$ cat config.mk
export PLATFORM = ihp-sg13g2
export DESIGN_NAME = store_drain_unit
export DESIGN_NICKNAME = d
export VERILOG_FILES = /design/src/rtl/store_drain_unit.sv
export SDC_FILE = /design/constraint.sdc
export NUM_CORES = 1
export LEC_CHECK = 0
export BUFFER_PORTS_ARGS = -buffer_cell sg13g2_buf_2
export CORE_MARGIN = 35
export CORE_UTILIZATION = 50
export CTS_BUF_LIST = sg13g2_buf_8 sg13g2_buf_16
export DETAILED_ROUTE_END_ITERATION = 7
export GPL_TIMING_DRIVEN = 0
export PLACE_DENSITY_LB_ADDON = 0.05
export SLEW_MARGIN = 10
export SYNTH_ARGS = -nofsm -noshare
export SYNTH_HDL_FRONTEND = slang
export SYNTH_SLANG_ARGS = --single-unit
$ cat constraint.sdc
create_clock -name clk -period 2.4 [get_ports clk]
set_clock_uncertainty 0.15 [all_clocks]
set_input_delay 0.24 -clock clk [delete_from_list [all_inputs] [get_ports clk]]
set_output_delay 0.24 -clock clk [all_outputs]
set_load 0.02 [all_outputs]
$ cat src/rtl/store_drain_unit.sv
// Store drain unit: writes the store-buffer head into the data cache, handles
// misses with a line-fill request, and yields the cache port to loads.
module store_drain_unit #(
    parameter int unsigned WORD_SIZE        = 32,
    parameter int unsigned WIDTH            = 32,
    parameter int unsigned SIZE_WRITE_WIDTH = 2,
    parameter int unsigned LINE_BYTES       = 16,
    parameter int unsigned CNT_WIDTH        = 32,
    parameter logic [SIZE_WRITE_WIDTH-1:0] FULL_WORD_SIZE = SIZE_WRITE_WIDTH'(2)
) (
    input  logic                        clk,
    input  logic                        rst,
    input  logic                        sb_wenable,
    input  logic [WIDTH-1:0]            sb_addr,
    input  logic [WORD_SIZE-1:0]        sb_value,
    input  logic [SIZE_WRITE_WIDTH-1:0] sb_size,
    output logic                        store_success,
    input  logic                        load_active,
    input  logic                        cache_hit,
    output logic [WIDTH-1:0]            dc_addr,
    output logic [WORD_SIZE-1:0]        dc_wdata,
    output logic [3:0]                  dc_byte_mask,
    output logic                        dc_wenable,
    output logic                        mem_req,
    output logic [WIDTH-1:0]            mem_addr,
    input  logic                        mem_ack,
    output logic                        align_error,
    output logic                        busy,
    output logic [CNT_WIDTH-1:0]        miss_count
);

    localparam logic [WIDTH-1:0] LINE_MASK = ~WIDTH'(LINE_BYTES - 1);

    typedef enum logic [1:0] {
        IDLE      = 2'd0,
        LOOKUP    = 2'd1,
        MISS_REQ  = 2'd2,
        MISS_WAIT = 2'd3
    } state_t;

    state_t           state;
    logic [WIDTH-1:0] addr_q;
    logic             succ_q;

    logic accept_c;
    logic is_word_c;
    logic misaligned_c;
    logic drop_c;
    logic hit_c;

    // The cache hit and the misaligned drop must answer in the cycle they are
    // observed, so the write strobe and the retire pulse are decoded from state.
    assign accept_c     = (state == IDLE) && sb_wenable && !load_active;
    assign is_word_c    = (sb_size == FULL_WORD_SIZE);
    assign misaligned_c = is_word_c && (sb_addr[1:0] != 2'b00);
    // A drop right after a retire would give back-to-back store_success pulses.
    assign drop_c       = accept_c && misaligned_c && !succ_q;
    assign hit_c        = (state == LOOKUP) && !load_active && cache_hit;

    assign dc_wenable    = hit_c;
    assign store_success = hit_c || drop_c;
    assign align_error   = drop_c;

    always_ff @(posedge clk) begin
        if (rst) begin
            state        <= IDLE;
            addr_q       <= '0;
            succ_q       <= 1'b0;
            dc_addr      <= '0;
            dc_wdata     <= '0;
            dc_byte_mask <= '0;
            mem_req      <= 1'b0;
            mem_addr     <= '0;
            busy         <= 1'b0;
            miss_count   <= '0;
        end else begin
            succ_q <= store_success;
            case (state)
                IDLE: begin
                    if (accept_c && !misaligned_c) begin
                        addr_q  <= sb_addr;
                        dc_addr <= {sb_addr[WIDTH-1:2], 2'b00};
                        if (is_word_c) begin
                            dc_byte_mask <= 4'b1111;
                            dc_wdata     <= sb_value;
                        end else begin
                            dc_byte_mask <= 4'(4'b0001 << sb_addr[1:0]);
                            dc_wdata     <= WORD_SIZE'({4{sb_value[7:0]}});
                        end
                        state <= LOOKUP;
                        busy  <= 1'b1;
                    end
                end
                LOOKUP: begin
                    if (!load_active) begin
                        if (cache_hit) begin
                            state <= IDLE;
                            busy  <= 1'b0;
                        end else begin
                            if (miss_count != '1) begin
                                miss_count <= miss_count + CNT_WIDTH'(1);
                            end
                            mem_req  <= 1'b1;
                            mem_addr <= addr_q & LINE_MASK;
                            state    <= MISS_REQ;
                        end
                    end
                end
                MISS_REQ: begin
                    state <= MISS_WAIT;
                end
                MISS_WAIT: begin
                    // Retry the lookup after the fill; the tag is checked again.
                    if (mem_ack) begin
                        mem_req <= 1'b0;
                        state   <= LOOKUP;
                    end
                end
                default: begin
                    state <= IDLE;
                    busy  <= 1'b0;
                end
            endcase
        end
    end

endmodule

Yosys cells after proc, flatten, opt, wreduce, memory -nomap -nowiden
Cells that the tools add are included.
- reductions and logical operators: 22
- bitwise logic cells: 2
- shifts and indexed selects: 1
- muxes and demuxes: 15
- add/subtract/negate cells: 1
- equal/unequal tests: 10
- operators with widths (operator ; count):
    32-bit by 1-bit adder with 32-bit output, second input constant ; 1
    32-bit 2-to-1 mux ; 1
    32-bit != test, second input constant ; 1
    4-bit AND reduction ; 3
    1-bit logical AND ; 8
    2-bit 2-to-1 mux ; 4
    2-bit != test, second input constant ; 4
    2-bit case mux with 4 select lines ; 1
    2-bit equality test, second input constant ; 3
    1-bit 2-to-1 mux ; 6
    3-bit AND reduction ; 2
    2-bit nonzero test ; 3
    4-bit 2-to-1 mux ; 1
    1-bit case mux with 2 select lines ; 2
    1-bit by 2-bit << shifter with 4-bit output, first input constant ; 1
    1-bit zero test ; 3
    2-bit by 1-bit equality test with 1-bit output, second input constant ; 1
    2-bit zero test ; 1
    2-bit by 1-bit != test with 1-bit output, second input constant ; 1
    1-bit NOT ; 2
    2-bit AND reduction ; 1
    1-bit logical OR ; 1
- output and inout port bits: 137
- input bits: 72
- register bits: 163
- logic and storage cells: 61

Logic depth before layout (Yosys ltp)
Gate-level depths: netlist of run 1.
- word-level depth: 6
- depth in mapped cells: 9
- gate-level depth less buffers: 5

Worst setup path before layout of run 1
OpenSTA, ideal clock, no wires.
- path kind: register -> register
- start point: register miss_count[9]
- end point: register miss_count[25]
- required time: 2.128 ns
- setup time: 0.122 ns
- arrival: 1.276 ns
- clock period less this slack: 1.548 ns
- path buffers: 3
- slack: 0.852 ns
- stages on the path, launching flop included: 9
- cell sequence: dfrbpq_1 nand4_1 buf_2 or4_1 buf_2 or3_1 buf_2 nor3_1 mux2_1
- cells in the longest elaborated chain, start to end: 2
- elaborated cells between the ends (all ways): 3
- those cells by class: 1 x add/sub; 1 x eq/ne; 1 x reduce/logical
- RTL lines (what ; RTL line ; RTL):
    from (decl) ; 29 ; output logic [CNT_WIDTH-1:0] miss_count
    from (signal assigned) ; 101 ; miss_count <= miss_count + CNT_WIDTH'(1);
    parallel branches: the longest is 2 deep, another holds 32-bit by 1-bit adder with 32-bit output ; n/a ;
Parallel ways; which one is timed is not known.
A chain may end at the register's enable or synchronous reset.

Worst setup path after layout of run 1
- start point: input port load_active
- end point: register dc_wdata[28]
- cells in the longest elaborated chain, start to end: 4
- RTL lines (what ; RTL line ; RTL):
    from (decl) ; 18 ; input logic load_active,
    1-bit zero test ; n/a ;
    1-bit logical AND ; 53 ; assign accept_c = (state == IDLE) && sb_wenable && !load_active;
    1-bit logical AND ; 80 ; if (accept_c && !misaligned_c) begin
    2-bit AND reduction (no line) ; n/a ;
    to (signal assigned) ; 85 ; dc_wdata <= sb_value;
    to (signal assigned) ; 88 ; dc_wdata <= WORD_SIZE'({4{sb_value[7:0]}});
    to (decl) ; 21 ; output logic [WORD_SIZE-1:0] dc_wdata,
No other way between the ends.

==> qor.yml, run 1 <==
wl_mm: 33.8
r2r_slack_ns: 0.50
place_congestion: 0.593
wl_metal3_mm: 15.4
final-setup-viol-count: 0
rsz0062_at_grt: "no"
critical_path.max_fanout: 8
postRouteAntennaNets: 0
slew_viol_final: 0
post-route-min-period_ns: 2.02
synthTopCellsByArea: "dfrbpq_1, nand2_1, a21oi_1"
clk_pin_slew_ns: 0.03
vias_per_cell: 5.20
yosysUniqueCellTypes: 33
grt_max_degree: 17
max-slew-margin-rel: 0.855
grt_first_pass_wirelength_mm: 48.2
die_x_um: 222
regToRegStartpoint: "state[1]$_SDFFE_PP0P_"
core_area_um2: 22300
wl_metal4_um: 988
area_delta_synth_final_pct: 49.2
status: "complete, but fails checks"
whs_ns: 0.0148
die_area_um2: 49100
ys_seq_area_frac: 0.559
hold-path-cell-count: 4
die_h_um: 222
nWellTaps: 0
vias: 6193
netlist_instances: 697
synth_top_cell_by_area: "dfrbpq_1"
cts_buffers: 49
num_antenna_cells: 0
arrival_ns: 2.10
rows: 39
gr-usage-all-layers: 0.0897
hpwlAfterDp_mm: 26.5
drt_iter0_markers: 296
peakVddDrop_v: 0.00691
crit_chain: "dlygate4sd3_1 -> buf_2 -> or2_1 -> buf_2 -> nor3_2 -> and2_1 -> buf_2 -> buf_4 -> buf_1 -> buf_4 -> buf_1 -> nor2_1 -> nor3_1"
synth_flop_cell: "dfrbpq_1"
synth_seq_cells: 131
worst-path-buf-inv: 8
cts_tree: "done"
start_util: 0.516
io_buffers: 201
synth_top_cell_area_share: 0.559
synth_warnings: 1
fill_cells: 982
r2r_cells: 11
syn_area_um2: 11500
grt_overflow: 0
fin_setup_tns_ns: 0
max_freq_mhz: 495
io_pins: 209
drc: 0
final_nets: 1261
cts_buffer_depth: 3
htreeDepth: 5
antenna_found_initial: 0
drtPass1Iterations: 5
min_period_over_period: 0.842
p_leak_nw: 449
drive_gt1_frac: 0.241
drv_fanout: 1
critical_path_required_ns: 2.48
hp-start: "sb_value[15]"
hold_violations: 0
cts_sinks: 131
hp-class: "in2reg"
dp_cells: 1075
drt-metal2-wl_mm: 17.4
yosys-top-cells-count: "nand2_1, dfrbpq_1, a21oi_1"
syn-mean-instance-area_um2: 16.5
critPathKind: "in2reg"
hold_end: "dc_wdata[15]$_SDFFE_PP0P_"
timing.max_cap.violations: 0
critical_path.startpoint_type: "input port"
grt_pass1_vias: 6481
cts_root_buffer: "buf_8"
fin_cells: 1190
end_kind: "flop"
tightestPinTransition_ns: 0.363
cpPeakStageDelay_ns: 0.38
r2r_end: "dc_wdata[28]$_SDFFE_PP0P_"
synth_most_common_cell: "nand2_1"
avgRoutedWirePerCell_um: 28.4
timing.critical_path.mode_cell: "buf_2"
worstSkewPairLatency_ns: 0.37
violations: "max-fanout violations"
crit_family: "buffers and inverters"
p_per_area_nw_per_um2: 366
critical-path-slowest-cell: "dlygate4sd3_1"
[worst max path at each step]
stage,startpoint,end,slack (ns),cells after the start
after global placement,load_active,miss_count[10]$_SDFFE_PP0P_,0.74,8
final,load_active,dc_wdata[28]$_SDFFE_PP0P_,0.38,13
after detailed placement,load_active,dc_wdata[7]$_SDFFE_PP0P_,0.42,12
after floorplan,miss_count[9]$_SDFFE_PP0P_,miss_count[25]$_SDFFE_PP0P_,0.85,8
after global routing,load_active,dc_wdata[6]$_SDFFE_PP0P_,0.26,13
after CTS,load_active,dc_wdata[7]$_SDFFE_PP0P_,0.37,13
[what timing repair did]
action | CTS | global route
hold buffers | 63 | 0
setup buffers | 0 | 0
resized for setup | 0 | 0
hold endpoints to repair | 62 | 0
[logic make-up after synthesis]
kind of cell / Yosys count / share of synthesized area
AO/OA/AOI/OAI: 130 / 0.105
XOR/XNOR: 2 / 0.00253
buffers and inverters: 70 / 0.0490
flip-flops: 131 / 0.559
multiplexers: 14 / 0.0221
other: 2 / 0.00126
AND/OR/NAND/NOR: 348 / 0.262
[stage by stage]
step / total power (W) / utilization / area, µm² / setup slack, ns
floorplan: 0.00327 / - / 12500 / 0.852
global placement: 0.00341 / 0.641 / 14300 / 0.739
detailed placement: 0.00344 / 0.655 / 14600 / 0.418
CTS: 0.00628 / 0.769 / 17100 / 0.369
global route: 0.00644 / 0.769 / 17100 / 0.257
finish: 0.00628 / 0.769 / 17100 / 0.379
[cell type report]
cell class                      count  area (µm²)  share of cell area
Buffer                             57         492              0.0287
Clock buffer                       49        1500              0.0877
Clock inverter                      3        16.3            0.000952
Inverter                           13        70.8             0.00413
Multi-Input combinational cell    494        4500               0.262
Sequential cell                   131        6420               0.374
Tie cell                          137         994              0.0580
Timing Repair Buffer              306        3160               0.184
[flip-flops by register name, summed over array words and instances (netlist names)]
name          cells
succ_q            1
busy              1
mem_req           1
mem_addr         28
state             2
addr_q           30
dc_wdata         32
dc_byte_mask      4
miss_count       32
[report_power, final]
group / total, W / switching [W] / internal, W
Combinational: 0.000422 / 0.000238 / 0.000184
Clock: 0.00279 / 0.000811 / 0.00198
Sequential: 0.00307 / 0.0000251 / 0.00304
Total: 0.00628 / 0.00107 / 0.00520
[metal layers]
metal | up-vias | track usage | share of wire
Metal5 | - | 0 | 0
Metal4 | 0 | 0.00364 | 0.029
Metal3 | 115 | 0.147 | 0.45
Metal2 | 2796 | 0.216 | 0.52
Metal1 | 3282 | - | -
[worst min-delay path: stages]
cell and delay (ns):
buf_2 0.06, a21oi_1 0.07, and2_1 0.09, nor3_1 0.03
[placed cells by master, fill, tap and decap left out, types with 14 or more instances in the layout]
cell	instances
buf_8	33
buf_2	216
nor3_1	33
a21oi_1	109
buf_16	16
tiehi	131
mux2_1	14
o21ai_1	14
dfrbpq_1	131
buf_1	77
nor2_1	54
nor2b_1	25
and2_1	29
dlygate4sd3_1	63
inv_1	16
nand2_1	143
No activity file was read; power rests on OpenSTA's default activity.
==> run 2, diff against run 1 <==
--- a/config.mk
+++ b/config.mk
@@ -7,7 +7,7 @@
 export LEC_CHECK = 0
 export BUFFER_PORTS_ARGS = -buffer_cell sg13g2_buf_2
 export CORE_MARGIN = 35
-export CORE_UTILIZATION = 50
+export CORE_UTILIZATION = 47
 export CTS_BUF_LIST = sg13g2_buf_8 sg13g2_buf_16
 export DETAILED_ROUTE_END_ITERATION = 7
 export GPL_TIMING_DRIVEN = 0
==> constraint.sdc (replaced) <==
create_clock -name clk -period 1.8 [get_ports clk]
set_clock_uncertainty 0.15 [all_clocks]
set_input_delay 0.18 -clock clk [delete_from_list [all_inputs] [get_ports clk]]
set_output_delay 0.18 -clock clk [all_outputs]
set_load 0.02 [all_outputs]
==> run 2 against run 1 <==
Compared with the run above:
- the flow still finishes with violations (max-fanout violations)
- global-route usage decreased by 0.19 points
- largest cell class unchanged
- clock power is 32% higher
- worst hold slack better by 0.012 ns
- register-to-register slack worse by 0.40 ns
- routed wire length up 1.8%
- critical path depth shrank 5
- combinational power increased by 39%
- non-clock buffer count grew 12
- power increased by 33%
- sequential share of layout area is 0.47 points lower
- critical path type is now reg2reg
- sequential power is 33% higher
- design area is 1.3% higher
==> qor.yml, run 2 (same netlist as run 1, synthesis figures left out) <==
top_regs: "dc_wdata: 32 flops, miss_count: 32 flops, addr_q: 30 flops"
max_freq_mhz: 590
die_area_um2: 51200  # +4.3%
end_kind: "flop"
drv_fanout: 1  # unchanged
dp_cells: 1075  # unchanged
htreeDepth: 5  # unchanged
cts_buffers: 49  # unchanged
slew_viol_final: 0  # unchanged
min_period_over_period: 0.942
rows: 40  # +2.6%
grt_use_metal4: 0.00150  # -0.00214
drtPass1Iterations: 4  # -1
place_congestion: 0.575  # -3.0%
die_h_um: 226  # +2.2%
nWellTaps: 0  # unchanged
whs_ns: 0.0271  # +0.0123 ns
core_area_um2: 23600  # +5.8%
critPathKind: "reg2reg"
arrival_ns: 1.78  # -0.32 ns
final_cell_mix: "buf_2, nand2_1, dfrbpq_1, tiehi, a21oi_1"
cts_buffer_depth: 3  # unchanged
start_util: 0.487  # -0.0284
drt_iter0_markers: 332  # +12%
grt_first_pass_wirelength_mm: 50.1  # +4.0%
postRouteAntennaNets: 0  # unchanged
clk_pin_slew_ns: 0.02  # about the same
critical_path_required_ns: 1.89  # -0.59 ns
grt_overflow: 0  # unchanged
status: "complete, but fails checks"
cts_sinks: 131  # unchanged
layout_commonest_cell: "buf_2"
dpl_cell_area_um2: 14600  # unchanged
final_nets: 1273  # +0.95%
worstSkewPairLatency_ns: 0.37  # about the same
hp-class: "in2reg"
avgRoutedWirePerCell_um: 28.6  # +0.73%
crit_start: "state[1]$_SDFFE_PP0P_"
wl_mm: 34.4  # +1.8%
utilization: 0.736  # -0.0332
p_per_area_nw_per_um2: 482  # +32%
crit_end: "dc_byte_mask[1]$_SDFFE_PP0P_"
grt_most_used_layer: "Metal2"
final-setup-viol-count: 0  # unchanged
regToRegStartpoint: "state[1]$_SDFFE_PP0P_"
vias: 6331  # +2.2%
die_x_um: 226  # +2.2%
fin_cells: 1202  # +1.0%
area_delta_synth_final_pct: 51.1
num_antenna_cells: 0  # unchanged
hold_violations: 0  # unchanged
tightestPinTransition_ns: 0.289  # -0.0747 ns
p_leak_nw: 518  # +15%
r2r_slack_ns: 0.10  # -0.40 ns
cts_root_buffer: "buf_8"
io_pins: 209  # unchanged
critical_path.startpoint_type: "flop"
vias_per_cell: 5.27  # +1.2%
grt_pass1_vias: 6584  # +1.6%
grt_max_degree: 17  # unchanged
hpwlAfterDp_mm: 26.7  # +0.78%
post-route-min-period_ns: 1.70
max-slew-margin-rel: 0.885  # +0.0298
gr-usage-all-layers: 0.0878  # -0.00190
violations: "max-fanout violations"
final_area_um2: 17400  # +1.3%
peakVddDrop_v: 0.00726  # +5.1%
cts_tree: "done"
r2r_cells: 8  # -3
drc: 0  # unchanged
drive_gt1_frac: 0.247  # +0.00591
timing.max_cap.violations: 0  # unchanged
metal3_usage: 0.144  # -0.00287
grt_util_metal2: 0.213  # -0.00304
critical_path.max_fanout: 5  # -3
r2r_end: "dc_byte_mask[1]$_SDFFE_PP0P_"
antenna_found_initial: 0  # unchanged
io_buffers: 201  # unchanged
## run 2: metrics by stage
stage               total power, W  worst slack [ns]   TNS, ns
finish                     0.00837             0.105         0
global route               0.00860          -0.00234  -0.00234
CTS                        0.00838           0.00596         0
detailed placement         0.00458            -0.122     -2.70
global placement           0.00456             0.148         0
floorplan                  0.00436             0.252         0
## run 2: what timing repair did
action / 4_1_cts / 5_1_grt
setup buffers: 0 / 5
hold endpoints to repair: 69 / 0
gates resized for setup: 2 / 13
endpoints found under the setup margin: 33 / 44
hold buffers: 70 / 0
pin swaps: 1 / 2
## run 2: layout make-up
type / instances / area [µm²]
plain buffers: 57 / 492
clock buffers: 49 / 1500
clock inverters: 3 / 16.3
fillers: 1085 / 6220
inverters: 13 / 70.8
multi-input cells: 494 / 4500
flip-flops and latches: 131 / 6420
tie cells: 137 / 994
repair buffers: 318 / 3370
## run 2: layer usage
layer   routed length (µm)  part of all wire
Metal2               17600              0.51
Metal5                   0                 0
Metal3               15800              0.46
Metal4                1030             0.030
## run 2: how the worst min path moves through the flow
stage,start,endpoint,slack [ns],depth (start not counted)
after floorplan,sb_addr[10],addr_q[10]$_SDFFE_PP0P_,0.14,2
after global placement,dc_wdata[0]$_SDFFE_PP0P_,dc_wdata[0]$_SDFFE_PP0P_,0.14,2
after detailed placement,mem_addr[10]$_SDFFE_PP0P_,mem_addr[10]$_SDFFE_PP0P_,0.14,2
after CTS,load_active,dc_byte_mask[3]$_SDFFE_PP0P_,0.009,6
after global routing,rst,miss_count[5]$_SDFFE_PP0P_,0.04,3
final,rst,miss_count[5]$_SDFFE_PP0P_,0.03,3
## run 2: critical path, cell delays in order, from the launching register on
cell and delay [ns]:
dfrbpq_1 0.20, nor2_1 0.10, nand3b_1 0.10, buf_4 0.10
nor2_1 0.05, dlygate4sd3_1 0.37, a22oi_1 0.05, dlygate4sd3_1 0.38
nor2_1 0.06
## run 2: power by group
part	internal (W)	switching [W]
clock network	0.00263	0.00106
logic	0.000264	0.000321
registers	0.00406	0.0000341
==> run 3, diff against run 2 <==
--- a/config.mk
+++ b/config.mk
@@ -7,7 +7,7 @@
 export LEC_CHECK = 0
 export BUFFER_PORTS_ARGS = -buffer_cell sg13g2_buf_2
 export CORE_MARGIN = 35
-export CORE_UTILIZATION = 47
+export CORE_UTILIZATION = 50
 export CTS_BUF_LIST = sg13g2_buf_8 sg13g2_buf_16
 export DETAILED_ROUTE_END_ITERATION = 7
 export GPL_TIMING_DRIVEN = 0
==> constraint.sdc (replaced) <==
create_clock -name clk -period 1.7 [get_ports clk]
set_clock_uncertainty 0.15 [all_clocks]
set_input_delay 0.17 -clock clk [delete_from_list [all_inputs] [get_ports clk]]
set_output_delay 0.17 -clock clk [all_outputs]
set_load 0.02 [all_outputs]
==> run 3 against run 2 <==
Compared with the run above:
- the run still ends with max-fanout violations unresolved
- final cell count is 0.42% higher
- design area is 0.57% higher
- clock power grew 6.5%
- worst hold slack better by 0.0028 ns
- critical endpoint is now miss_count[23]$_SDFFE_PP0P_
==> qor.yml, run 3 (same netlist as run 1, synthesis figures left out) <==
hp-start: "rst"
die_h_um: 222  # -2.1%
critPathKind: "reg2reg"
cts_sinks: 131  # unchanged
status: "complete, but fails checks"
wl_mm: 34.2  # -0.54%
drtPass1Iterations: 5  # +1
arrival_ns: 1.72  # -0.06 ns
grt_max_degree: 17  # unchanged
top_regs: "dc_wdata: 32 flops, miss_count: 32 flops, addr_q: 30 flops"
num_antenna_cells: 0  # unchanged
clk_pin_slew_ns: 0.03  # about the same
gr-usage-all-layers: 0.0906  # +0.00284
regToRegStartpoint: "miss_count[8]$_SDFFE_PP0P_"
fin_setup_tns_ns: 0  # unchanged
layout_commonest_cell: "buf_2"
hold_violations: 0  # unchanged
avgRoutedWirePerCell_um: 28.4  # -0.95%
grt_pass1_vias: 6541  # -0.65%
peakVddDrop_v: 0.0123  # +69%
fill_cells: 953  # -12%
cts_buffers: 49  # unchanged
rows: 39  # -2.5%
min_period_over_period: 0.955  # +0.0128
critical_path_required_ns: 1.80  # -0.09 ns
hold_end: "dc_wdata[14]$_SDFFE_PP0P_"
cts_buffer_depth: 3  # unchanged
drc: 0  # unchanged
final-setup-viol-count: 0  # unchanged
io_buffers: 201  # unchanged
hold-path-cell-count: 3  # unchanged
start_util: 0.516  # +0.0284
r2r_slack_ns: 0.08  # -0.03 ns
p_per_area_nw_per_um2: 509  # +5.6%
timing.max_cap.violations: 0  # unchanged
die_area_um2: 49100  # -4.2%
hpwlAfterDp_mm: 26.5  # -0.77%
final_nets: 1278  # +0.39%
final_cell_mix: "buf_2, nand2_1, tiehi"
antenna_found_initial: 0  # unchanged
dpl_cell_area_um2: 14600  # unchanged
max_freq_mhz: 616  # +4.5%
drt_iter0_markers: 336  # +1.2%
postRouteAntennaNets: 0  # unchanged
utilization: 0.783  # +0.0473
tightestPinTransition_ns: 0.333  # +0.0443 ns
max-slew-margin-rel: 0.867  # -0.0177
end_kind: "flop"
r2r_cells: 8  # unchanged
cts_tree: "done"
io_pins: 209  # unchanged
critical_path.max_fanout: 7  # +2
cts_root_buffer: "buf_8"
r2r_end: "miss_count[23]$_SDFFE_PP0P_"
worstSkewPairLatency_ns: 0.37  # about the same
crit_chain: "nand4_1 -> buf_2 -> or4_1 -> buf_2 -> or3_1 -> buf_2 -> nor3_1 -> mux2_1"
core_area_um2: 22300  # -5.5%
final_area_um2: 17500  # +0.57%
place_congestion: 0.593  # +3.1%
cpPeakStageDelay_ns: 0.24  # -0.14 ns
hp-class: "in2reg"
grt_overflow: 0  # unchanged
drv_fanout: 1  # unchanged
timing.critical_path.mode_cell: "buf_2"
vias_per_cell: 5.25  # -0.37%
critical-path-slowest-cell: "dfrbpq_1"
vias: 6334  # +0.047%
drive_gt1_frac: 0.257  # +0.00975
slew_viol_final: 0  # unchanged
critical_path.startpoint_type: "flop"
violations: "max-fanout violations"
htreeDepth: 5  # unchanged
area_delta_synth_final_pct: 52.0
grt_first_pass_wirelength_mm: 48.8  # -2.5%
die_x_um: 222  # -2.1%
post-route-min-period_ns: 1.62  # -0.0724 ns
nWellTaps: 0  # unchanged
p_leak_nw: 439  # -15%
run 3: cell types whose count changed in the layout (fill, tap and decap cells not counted):
cell | before | now
buf_1 | 73 | 69
nor3_2 | 10 | 12
dfrbpq_1 | 131 | 128
dfrbpq_2 | 0 | 3
buf_4 | 12 | 13
buf_2 | 219 | 225
dlygate4sd3_1 | 70 | 71
nor3_1 | 32 | 30
buf_8 | 34 | 35
run 3: report_power, final:
| part | switching [W] | internal, W |
|---|---|---|
| clock | 0.00114 | 0.00279 |
| combinational | 0.000342 | 0.000282 |
| sequential | 0.0000355 | 0.00429 |
run 3: worst max-delay path, delay by kind of cell (launching register included):
kind                   cells  cell delay, ns
buffers and inverters      3            0.32
flip-flops                 1            0.24
multiplexers               1            0.19
AND/OR/NAND/NOR            4            0.59
run 3: per-layer routing:
metal	wire, µm	GRT usage	up-vias	share of wire
Metal2	17700	0.218	2895	0.52
Metal3	15600	0.148	122	0.46
Metal5	0	0	-	0
Metal4	932	0.00364	0	0.027
Metal1	-	-	3317	-
run 3: worst max-delay path by stage:
stage | from | end | slack, ns | cells after the start
global route | miss_count[2]$_SDFFE_PP0P_ | miss_count[19]$_SDFFE_PP0P_ | -0.002 | 8
finish | miss_count[8]$_SDFFE_PP0P_ | miss_count[23]$_SDFFE_PP0P_ | 0.08 | 8
floorplan | miss_count[9]$_SDFFE_PP0P_ | miss_count[25]$_SDFFE_PP0P_ | 0.15 | 8
detailed placement | load_active | dc_wdata[7]$_SDFFE_PP0P_ | -0.21 | 12
CTS | state[1]$_SDFFE_PP0P_ | dc_wdata[6]$_SDFFE_PP0P_ | 0.0009 | 10
global placement | miss_count[1]$_SDFFE_PP0P_ | miss_count[10]$_SDFFE_PP0P_ | 0.05 | 6
run 3: layout make-up:
cell class / count / area (µm²) / area share
Sequential cell: 131 / 6420 / 0.368
Multi-Input combinational cell: 494 / 4520 / 0.259
Timing Repair Buffer: 323 / 3440 / 0.197
Clock buffer: 49 / 1500 / 0.0861
Tie cell: 137 / 994 / 0.0569
Buffer: 57 / 497 / 0.0285
Inverter: 13 / 70.8 / 0.00405
Clock inverter: 3 / 16.3 / 0.000935
run 3: metrics by stage:
| step | hold WS (ns) | setup slack [ns] | cells | power (W) |
|---|---|---|---|---|
| finish | 0.0299 | 0.0773 | 1207 | 0.00889 |
| global route | 0.0495 | -0.00170 | 1207 | 0.00912 |
| global placement | 0.136 | 0.0524 | 1033 | 0.00482 |
| CTS | 0.00189 | 0.000921 | 1202 | 0.00888 |
| floorplan | 0.126 | 0.152 | 832 | 0.00461 |
| detailed placement | 0.139 | -0.212 | 1075 | 0.00485 |
run 3: repair_timing:
item                                    4_1_cts  5_1_grt
hold endpoints to repair                     69        0
endpoints found under the setup margin       40       68
setup buffers                                 4        5
resized for setup                             7       22
hold buffers                                 71        0
pin swaps                                     2        5
